**src/rtl/temp_filter.sv**
```systemverilog
// Averages blocks of raw sensor samples into whole-degree display temperatures.
// Build option: TEMP_FILTER_ROUND_EN rounds half up instead of flooring.
module temp_filter #(
  parameter int SAMPLE_W = 13,
  parameter int AVG_LOG2 = 3,
  parameter int MAX_C    = 99
) (
  input  logic                clk,
  input  logic                reset,
  input  logic [SAMPLE_W-1:0] sample_in,
  input  logic                sample_valid,
  output logic                sample_ready,
  output logic [7:0]          temp_out,
  output logic                temp_valid,
  output logic                temp_clamped
);

  localparam int ACC_W = SAMPLE_W + AVG_LOG2;
  localparam int DEG_W = ACC_W + 1;
  localparam logic signed [DEG_W-1:0] MAX_S = DEG_W'(MAX_C);
  localparam logic [7:0] MAX_8 = 8'(MAX_C);

  typedef enum logic [1:0] {
    ACC,
    CALC,
    PUB
  } state_t;

  state_t                    state;
  logic signed [ACC_W-1:0]   acc;
  logic signed [ACC_W-1:0]   acc_nxt;
  logic signed [ACC_W-1:0]   avg;
  logic signed [DEG_W-1:0]   avg_w;
  logic signed [DEG_W-1:0]   deg;
  logic signed [DEG_W-1:0]   deg_nxt;
  logic [AVG_LOG2-1:0]       cnt;

  assign acc_nxt = acc + {{AVG_LOG2{sample_in[SAMPLE_W-1]}}, sample_in};
  assign avg     = acc >>> AVG_LOG2;
  assign avg_w   = DEG_W'(avg);

`ifdef TEMP_FILTER_ROUND_EN
  localparam logic signed [DEG_W-1:0] HALF = DEG_W'(8);
  logic signed [DEG_W-1:0] rnd;

  always_comb begin
    rnd     = avg_w + HALF;
    deg_nxt = rnd >>> 4;
  end
`else
  always_comb begin
    deg_nxt = avg_w >>> 4;
  end
`endif

  always_ff @(posedge clk) begin
    if (reset) begin
      state        <= ACC;
      acc          <= '0;
      cnt          <= '0;
      deg          <= '0;
      sample_ready <= 1'b1;
      temp_out     <= '0;
      temp_valid   <= 1'b0;
      temp_clamped <= 1'b0;
    end else begin
      temp_valid <= 1'b0;
      unique case (state)
        ACC: begin
          if (sample_valid && sample_ready) begin
            acc <= acc_nxt;
            cnt <= cnt + 1'b1;
            if (cnt == '1) begin
              state        <= CALC;
              sample_ready <= 1'b0;
            end
          end
        end
        CALC: begin
          deg   <= deg_nxt;
          state <= PUB;
        end
        PUB: begin
          if (deg < 0) begin
            temp_out     <= '0;
            temp_clamped <= 1'b1;
          end else if (deg > MAX_S) begin
            temp_out     <= MAX_8;
            temp_clamped <= 1'b1;
          end else begin
            temp_out     <= deg[7:0];
            temp_clamped <= 1'b0;
          end
          temp_valid   <= 1'b1;
          acc          <= '0;
          cnt          <= '0;
          state        <= ACC;
          sample_ready <= 1'b1;
        end
        default: begin
          state        <= ACC;
          sample_ready <= 1'b1;
        end
      endcase
    end
  end

endmodule

```
**config.mk**
```make
export PLATFORM = asap7
export DESIGN_NAME = temp_filter
export DESIGN_NICKNAME = d
export VERILOG_FILES = /design/src/rtl/temp_filter.sv
export SDC_FILE = /design/constraint.sdc
export NUM_CORES = 1
export LEC_CHECK = 0
export BUFFER_PORTS_ARGS = -buffer_cell BUFx4_ASAP7_75t_R
export CAP_MARGIN = 10
export CORE_ASPECT_RATIO = 1.25
export CORE_UTILIZATION = 39
export CORNER = WC
export DETAILED_ROUTE_END_ITERATION = 10
export PLACE_DENSITY = 0.69
export SYNTH_ARGS = -nofsm -noshare
export SYNTH_HDL_FRONTEND = slang
export SYNTH_SLANG_ARGS = --single-unit
```
**constraint.sdc**
```tcl
# times in ps, capacitances in fF
create_clock -name clk -period 558 [get_ports clk]
set_clock_uncertainty 10 [all_clocks]
set_input_delay 111.6 -clock clk [delete_from_list [all_inputs] [get_ports clk]]
set_output_delay 111.6 -clock clk [all_outputs]
set_load 10 [all_outputs]
```
==> metrics.txt, run 1 <==
Finished Cell Area 50.3 um^2; top cells by count, synth 41 x INVx1, 40 x DFFHQNx1, 33 x NAND2x1, 29 x AND2x2, 29 x BUFx2; CTS Buf Count 5; Setup crit end kind flip-flop; min-delay src temp_out[4]; Mapped Area 46.1 um^2; status complete, no violations; drt total wl 892 um; HP Class reg -> reg; Peak supply drop 0.00182 V; Setup crit start kind flip-flop; remaining global-route overflow 0; Worst slew margin 33.9%; sw power 0.0962 mW; post-synthesis simple-gate area fraction 27.4%; R2R setup slack 18 ps; CP Max Fanout 3; Max Slew Vio Count 0; Filler cells 615; Worst-Skew Late Latency 85 ps; Adder-Cell Fraction of Synth Area 0.727%; root buffer cell BUFx4; CTS tree done; post-synth top area share 25.3%; IO Pins 27; Yosys cell types 41; Final setup viols 0; worst reg2reg endpoint acc[14]; vias in the first global route 3122; # hold bufs at CTS 0; maximum capacitance violations 0; CTS max path bufs 2; Fin. Hold Viols 0; Die Y 14.2 um; vias per cell 6.91; Int Pwr 0.166 mW; dominant cell type by area after synthesis DFFHQNx1; RSZ-0062 raised after global routing no; DRT Pass-1 Iters 3; final core utilization 43.8%; Worst Reg-to-Reg Cells 10; synthesized flop and latch total 40; die area 166 um^2; Critical Path AT 612 ps; Tightest Pin Transition 212 ps; R2R Path Start acc[0]; Die Width 11.7 um; Setup Buffers After CTS 0; post-cts sizing count 0; All-Layer GR Usage 6.69%; final period utilization 96.7%; largest net degree at the start of global routing 27; final std cells w/o fill 482; global-route wire length before repair 1.43 mm; Post-Place Worst Slack -16.5 ps; Area Overhead vs Synth 8.98%; Peak Freq 1850 MHz; minimum clock period 540 ps; Primary FF master, synth DFFHQNx1; Clk network pwr share 20.7%; H-tree levels 2; Hold EP temp_out[4]; core area 115 um^2; Synth Area per Inst 0.119 um^2; # diodes 0; total number of yosys warnings 1; top-count cell post-synth INVx1; cells after synthesis 388; per-cell routed wire length 1.85 um; PD cells 5230 nW/um^2; Routed Antenna Nets 0; buffers added on ports 25; register area share after synthesis 25.3%; Clock transition at path regs 41 ps; Syn Nets 405; Power Total 0.263 mW; num rows 44; main area contributors after synthesis DFFHQNx1 25%, OA211x2 7.1%, NAND2x1 6.3%; XOR/XNOR share of the synthesized area 6.32%; dpl cells 474; Lkg Pwr 612 nW; total number of vias 3332; Seq pwr share 34.1%; Residual DRC 0; Initial DRC Count 85; Initial Utilization 40.2%; Required @ worst endpoint 630 ps; post-synthesis compound-gate area fraction 30.5%; combinational share of power 45.2%; largest family of logic cells by synthesized area compound AO/OA/AOI/OAI gates; Switching Fraction 36.6%; final worst slack 18.3 ps; clock sink count 40; Placer Congestion 0.531; critical path type reg -> reg; DP HPWL 691 um; hold depth 1; placed inst area 49.1 um^2; share of cells above drive strength 1 36.8%; Final nets 410; ys async rst share 0%
==> cells in the final DEF, fill, tap and decap left out, drive strengths merged, types with 4 or more instances in the layout <==
cell    instances
OA211          28
OR4            10
OAI21          12
AND2           29
OAI22           6
AOI21           5
AO21           24
NAND2          33
AND3           22
AND4            7
AOI22           4
XNOR2          17
BUF            36
INV            46
OA31            4
AO32            4
NOR2            8
AO22            6
OA21           10
OR3            14
OR2             8
DFFHQN         40
==> cell type report <==
class / count / area [um^2] / area share, %
clock buffers: 6 / 0.948 / 1.89
clock inverters: 2 / 0.190 / 0.377
inverters: 44 / 1.97 / 3.92
multi-input cells: 271 / 30.0 / 59.6
flip-flops and latches: 40 / 11.7 / 23.2
well taps: 88 / 2.57 / 5.10
tie cells: 1 / 0.0437 / 0.0870
repair buffers: 30 / 2.93 / 5.83
==> sequential cells by signal (all words and copies together) (netlist names) <==
name	cells
state	2
cnt	3
temp_out	7
sample_ready	1
deg	9
temp_valid	1
temp_clamped	1
acc	16
==> kinds of logic after synthesis <==
kind of cell    after synthesis
xor+xnor                     18
compound gates              114
fa+ha+maj                     2
buf+inv                      76
flops                        40
other cells                   1
simple gates                137
==> layer usage <==
layer	up-vias	share of wire [%]	track usage, %	wire length, um
M7	-	0	0	0
M6	0	0	0	0
M5	0	2.7	1.94	24
M4	17	5.9	1.44	53
M3	155	53	14.9	471
M2	1803	38	13.9	342
M1	1357	-	-	-
==> how the worst max path moves through the flow <==
stage / startpoint / endpoint / slack, ps / cells past startpoint
final: acc[0] / acc[14] / 18 / 10
after global routing: acc[0] / acc[14] / 4 / 10
after floorplan: sample_in[0] / acc[14] / 38 / 9
after detailed placement: sample_in[0] / acc[14] / -17 / 10
after CTS: acc[0] / acc[14] / 20 / 10
after global placement: sample_in[0] / acc[14] / -13 / 10
==> worst max-delay path, stage by stage, from the launching register on <==
cell      delay, ps
DFFHQNx1         93
INVx1            23
AND2x2           36
FAx1             55
INVx1            23
OA211x2          68
OA31x2           48
OA21x2           38
OR4x1            65
AND4x1           32
AO221x1          45
==> power by group through the flow <==
stage,Combinational [mW],Sequential [mW],Clock (mW)
2_1_floorplan,0.107,0.0889,0
3_3_place_gp,0.117,0.0923,0
3_5_place_dp,0.118,0.0925,0
4_1_cts,0.118,0.0896,0.0551
5_1_grt,0.124,0.0904,0.0568
6_report,0.119,0.0898,0.0544
==> metrics by stage <==
step | hold slack [ps] | setup TNS [ps]
after floorplan | 65.5 | 0
after global placement | 68.0 | -15.7
after detailed placement | 68.5 | -24.0
after CTS | 68.5 | 0
after global routing | 69.6 | 0
final | 67.9 | 0
(Power assumes the default switching activity.)
==> inputs of run 2 (changes only) <==
- CORE_UTILIZATION: 39 -> 60
- PLACE_DENSITY: 0.69 -> 0.92
- SETUP_SLACK_MARGIN: default -> 10.0
==> metrics.txt, run 2 (synthesis results as in run 1) <==
RSZ-0062 raised after global routing no; minimum clock period 530 ps; HP Class reg -> reg; Placer Congestion 0.551; Final setup viols 0; Max Slew Vio Count 0; Fin Hold WS 66.2 ps; Initial Utilization 61.0%; min-delay src temp_out[2]; num rows 36; core area 75.6 um^2; Initial DRC Count 123; All-Layer GR Usage 8.98%; max reg flops 16; vias in the first global route 3196; largest net degree at the start of global routing 28; number of cells on the critical path 10; status complete, no violations; Post-Place Worst Slack -3.79 ps; Critical Path AT 585 ps; Tightest Pin Transition 210 ps; Die Width 9.84 um; Largest regs acc x16, deg x9, temp_out x7; Residual DRC 0; Setup crit start kind flip-flop; Slowest cell on crit path DFFHQNx1; Worst Reg-to-Reg Cells 10; dpl cells 458; Lkg Pwr 608 nW; Clock transition at path regs 67 ps; DP HPWL 668 um; CP Max Fanout 3; Fin. Hold Viols 0; clock sink count 40; PD cells 5190 nW/um^2; final worst slack 28.3 ps; Setup Buffers After CTS 0; Setup crit end kind flip-flop; Routed Antenna Nets 0; hold depth 1; critical path type reg -> reg; final period utilization 94.9%; H-tree levels 2; commonest cells after routing, fill and taps aside 41 x INVx1, 40 x DFFHQNx1, 33 x NAND2x1; remaining global-route overflow 0; share of cells above drive strength 1 36.8%; global-route wire length before repair 1.39 mm; Top reg by flops acc; # diodes 0; Required @ worst endpoint 613 ps; per-cell routed wire length 1.84 um; post-cts sizing count 0; root buffer cell BUFx2; Peak Freq 1890 MHz; CP Cell Sequence INVx1, AND2x2, FAx1, BUFx2, AOI221x1, OA31x2, OA21x2, OR4x1, NAND2x1, AO221x1; drt total wl 856 um; maximum capacitance violations 0; Area Overhead vs Synth 7.62%; Critical Path Start acc[0]; # hold bufs at CTS 0; maximum cell stage delay along the critical path 100 ps; total number of vias 3466; worst path bufs/invs 2; Filler cells 384; Worst slew margin 34.4%; CTS Buf Count 5; CTS tree done; Die Y 11.8 um; vias per cell 7.44; final std cells w/o fill 466; crit-path leading delay family compound AO/OA/AOI/OAI gates; die area 116 um^2; CTS max path bufs 2; buffers added on ports 25; DRT Pass-1 Iters 4; Finished Cell Area 49.6 um^2; R2R Path Start acc[0]; commonest non-fill, non-tap cell in the layout INVx1; Final nets 410; Peak supply drop 0.00145 V; Worst-Skew Late Latency 86 ps; placed inst area 48.7 um^2; IO Pins 27
[run 2: cell count changes in the layout (fill, tap and decap cells not counted)]
cell   change
BUFx2      +6
BUFx3      -1
BUFx4      -5
[run 2: per-stage QoR]
| stage | power (mW) | TNS, ps | util, % |
|---|---|---|---|
| finish | 0.257 | 0 | 65.7 |
| global route | 0.264 | 0 | 65.7 |
| CTS | 0.256 | 0 | 65.7 |
| detailed placement | 0.210 | -3.79 | 64.4 |
| global placement | 0.208 | 0 | 64.4 |
| floorplan | 0.196 | 0 | - |
[run 2: power by group]
| part | internal [mW] | switching [mW] | total [mW] |
|---|---|---|---|
| logic | 0.0590 | 0.0596 | 0.119 |
| clock network | 0.0231 | 0.0254 | 0.0485 |
| registers | 0.0788 | 0.0109 | 0.0898 |
| total | 0.161 | 0.0959 | 0.257 |
[run 2: final timing paths]
| kind | slack (ps) | endpoint |
|---|---|---|
| max | 28 | acc[14] |
| min | 66 | temp_out[2] |
| max reg2reg | 28 | acc[14] |
| min reg2reg | 66 | temp_out[2] |
[run 2: layout make-up]
type                       count  area [um^2]  area share, %
clock inverter                 2        0.190          0.382
tap                           72         2.10           4.23
tie                            1       0.0437         0.0881
sequential                    40         11.7           23.5
clock buffer                   6        0.802           1.62
multi-input combinational    271         30.0           60.4
inverter                      44         1.97           3.96
timing repair buffer          30         2.92           5.87
[run 2: per-layer routing]
layer | wire (um) | part of all wire [%] | vias to the layer above | track usage (%)
M7 | 0 | 0 | - | 0
M6 | 0 | 0 | 0 | 0
M5 | 15 | 1.8 | 0 | 1.50
M4 | 81 | 9.5 | 20 | 1.63
M3 | 462 | 54 | 226 | 20.8
M2 | 296 | 35 | 1863 | 19.1
M1 | - | - | 1357 | -
==> inputs of run 3 (changes only) <==
- CORE_UTILIZATION: 60 -> 47
- PLACE_DENSITY: 0.92 -> 0.78
==> metrics.txt, run 3 (synthesis results as in run 1) <==
Required @ worst endpoint 629 ps; commonest cells after routing, fill and taps aside 41 x INVx1, 40 x DFFHQNx1, 33 x NAND2x1; All-Layer GR Usage 7.81%; Initial DRC Count 79; drt total wl 879 um; Residual DRC 0; Slowest cell on crit path DFFHQNx1; wl on M2 328 um; sequential cell area 11.7 um^2; worst path bufs/invs 2; # hold bufs at CTS 0; num rows 40; final core utilization 52.6%; Clock transition at path regs 40 ps; buffers added on ports 25; CP Cell Sequence INVx1, AND2x2, FAx1, BUFx2, AOI221x1, OA31x2, OA21x2, OR4x1, AND4x1, AO221x1; Max Slew Vio Count 0; critical path type reg -> reg; placed inst area 49.0 um^2; Critical Path AT 594 ps; crit-path leading delay family compound AO/OA/AOI/OAI gates; max reg flops 16; CTS tree done; CTS max path bufs 2; M3 routed WL 473 um; Largest regs acc x16, deg x9, temp_out x7; Initial Utilization 48.5%; Final setup viols 0; per-cell routed wire length 1.85 um; status complete, no violations; DRT Pass-1 Iters 4; Setup Buffers After CTS 0; die area 142 um^2; post-cts sizing count 0; # diodes 0; commonest non-fill, non-tap cell in the layout INVx1; clock sink count 40; PD cells 5160 nW/um^2; Fin. Hold Viols 0; H-tree levels 2; root buffer cell BUFx4; Worst slew margin 33.1%; Peak Freq 1920 MHz; total number of vias 3343; Total Neg Setup Slack 0 ps; final period utilization 93.6%; Top reg by flops acc; DP HPWL 688 um; Placer Congestion 0.541; maximum capacitance violations 0; Lkg Pwr 610 nW; Peak supply drop 0.00163 V; maximum cell stage delay along the critical path 93 ps; Multi-input gate area 30.0 um^2; CTS Buf Count 5; core area 95.1 um^2; RSZ-0062 raised after global routing no; IO Pins 27; share of cells above drive strength 1 37.0%; Finished Cell Area 50.0 um^2; Worst-Skew Late Latency 83 ps; DR WL M4 60 um; vias per cell 7.04; Die Y 13.1 um; Area Overhead vs Synth 8.34%; minimum clock period 522 ps; Tightest Pin Transition 214 ps; HP Class reg -> reg; Filler cells 527; Final nets 411; Setup crit start kind flip-flop; Die Width 10.9 um; remaining global-route overflow 0; CP Max Fanout 3; Routed Antenna Nets 0; vias in the first global route 3168; global-route wire length before repair 1.47 mm; Setup crit end kind flip-flop; largest net degree at the start of global routing 28; Max Used Layer M5
[run 3: changes by cell type in the layout (fill, tap and decap cells not counted)]
cell	previous run	this run
BUFx10	0	2
INVx6	1	0
BUFx24	1	0
INVx3	1	0
BUFx4	25	30
INVx5	0	1
BUFx2	10	6
[run 3: path summary, 6_finish.rpt]
path	startpoint	end	slack [ps]	depth (start not counted)
max	acc[0]	acc[14]	36	10
min	temp_out[3]	temp_out[3]	67	1
max reg2reg	acc[0]	acc[14]	36	10
min reg2reg	temp_out[3]	temp_out[3]	67	1
[run 3: layout make-up]
class / instances / area share, %
clock buffer: 7 / 1.84
clock inverter: 1 / 0.204
inverter: 44 / 3.94
multi-input combinational: 271 / 59.9
sequential: 40 / 23.3
tap: 80 / 4.67
tie: 1 / 0.0875
timing repair buffer: 31 / 5.98
[run 3: per-stage QoR]
step           hold slack, ps  power (mW)  instances  setup slack [ps]
3_5_place_dp             68.1       0.210        467             -3.82
5_1_grt                  71.5       0.266        475              10.5
2_1_floorplan            65.5       0.196        388              37.9
3_3_place_gp             67.6       0.208        467              4.44
6_report                 67.5       0.258        475              35.8
4_1_cts                  68.1       0.258        475              33.6
[run 3: where the power goes]
part           total, mW  internal [mW]  switching (mW)
sequential        0.0898         0.0788          0.0108
clock             0.0495         0.0253          0.0241
combinational      0.119         0.0590          0.0594
[run 3: metal layers]
metal,up-vias,GRT usage (%)
M7,-,0
M6,0,0
M5,0,1.49
M4,29,1.67
M3,164,17.4
M2,1791,16.9
M1,1359,-
[run 3: worst register-to-register path, delay by kind of cell (launching register included)]
kind            cells  stage delay, ps
compound gates      4             176
buf+inv             2              68
flops               1              93
simple gates        3             134
fa+ha+maj           1              39
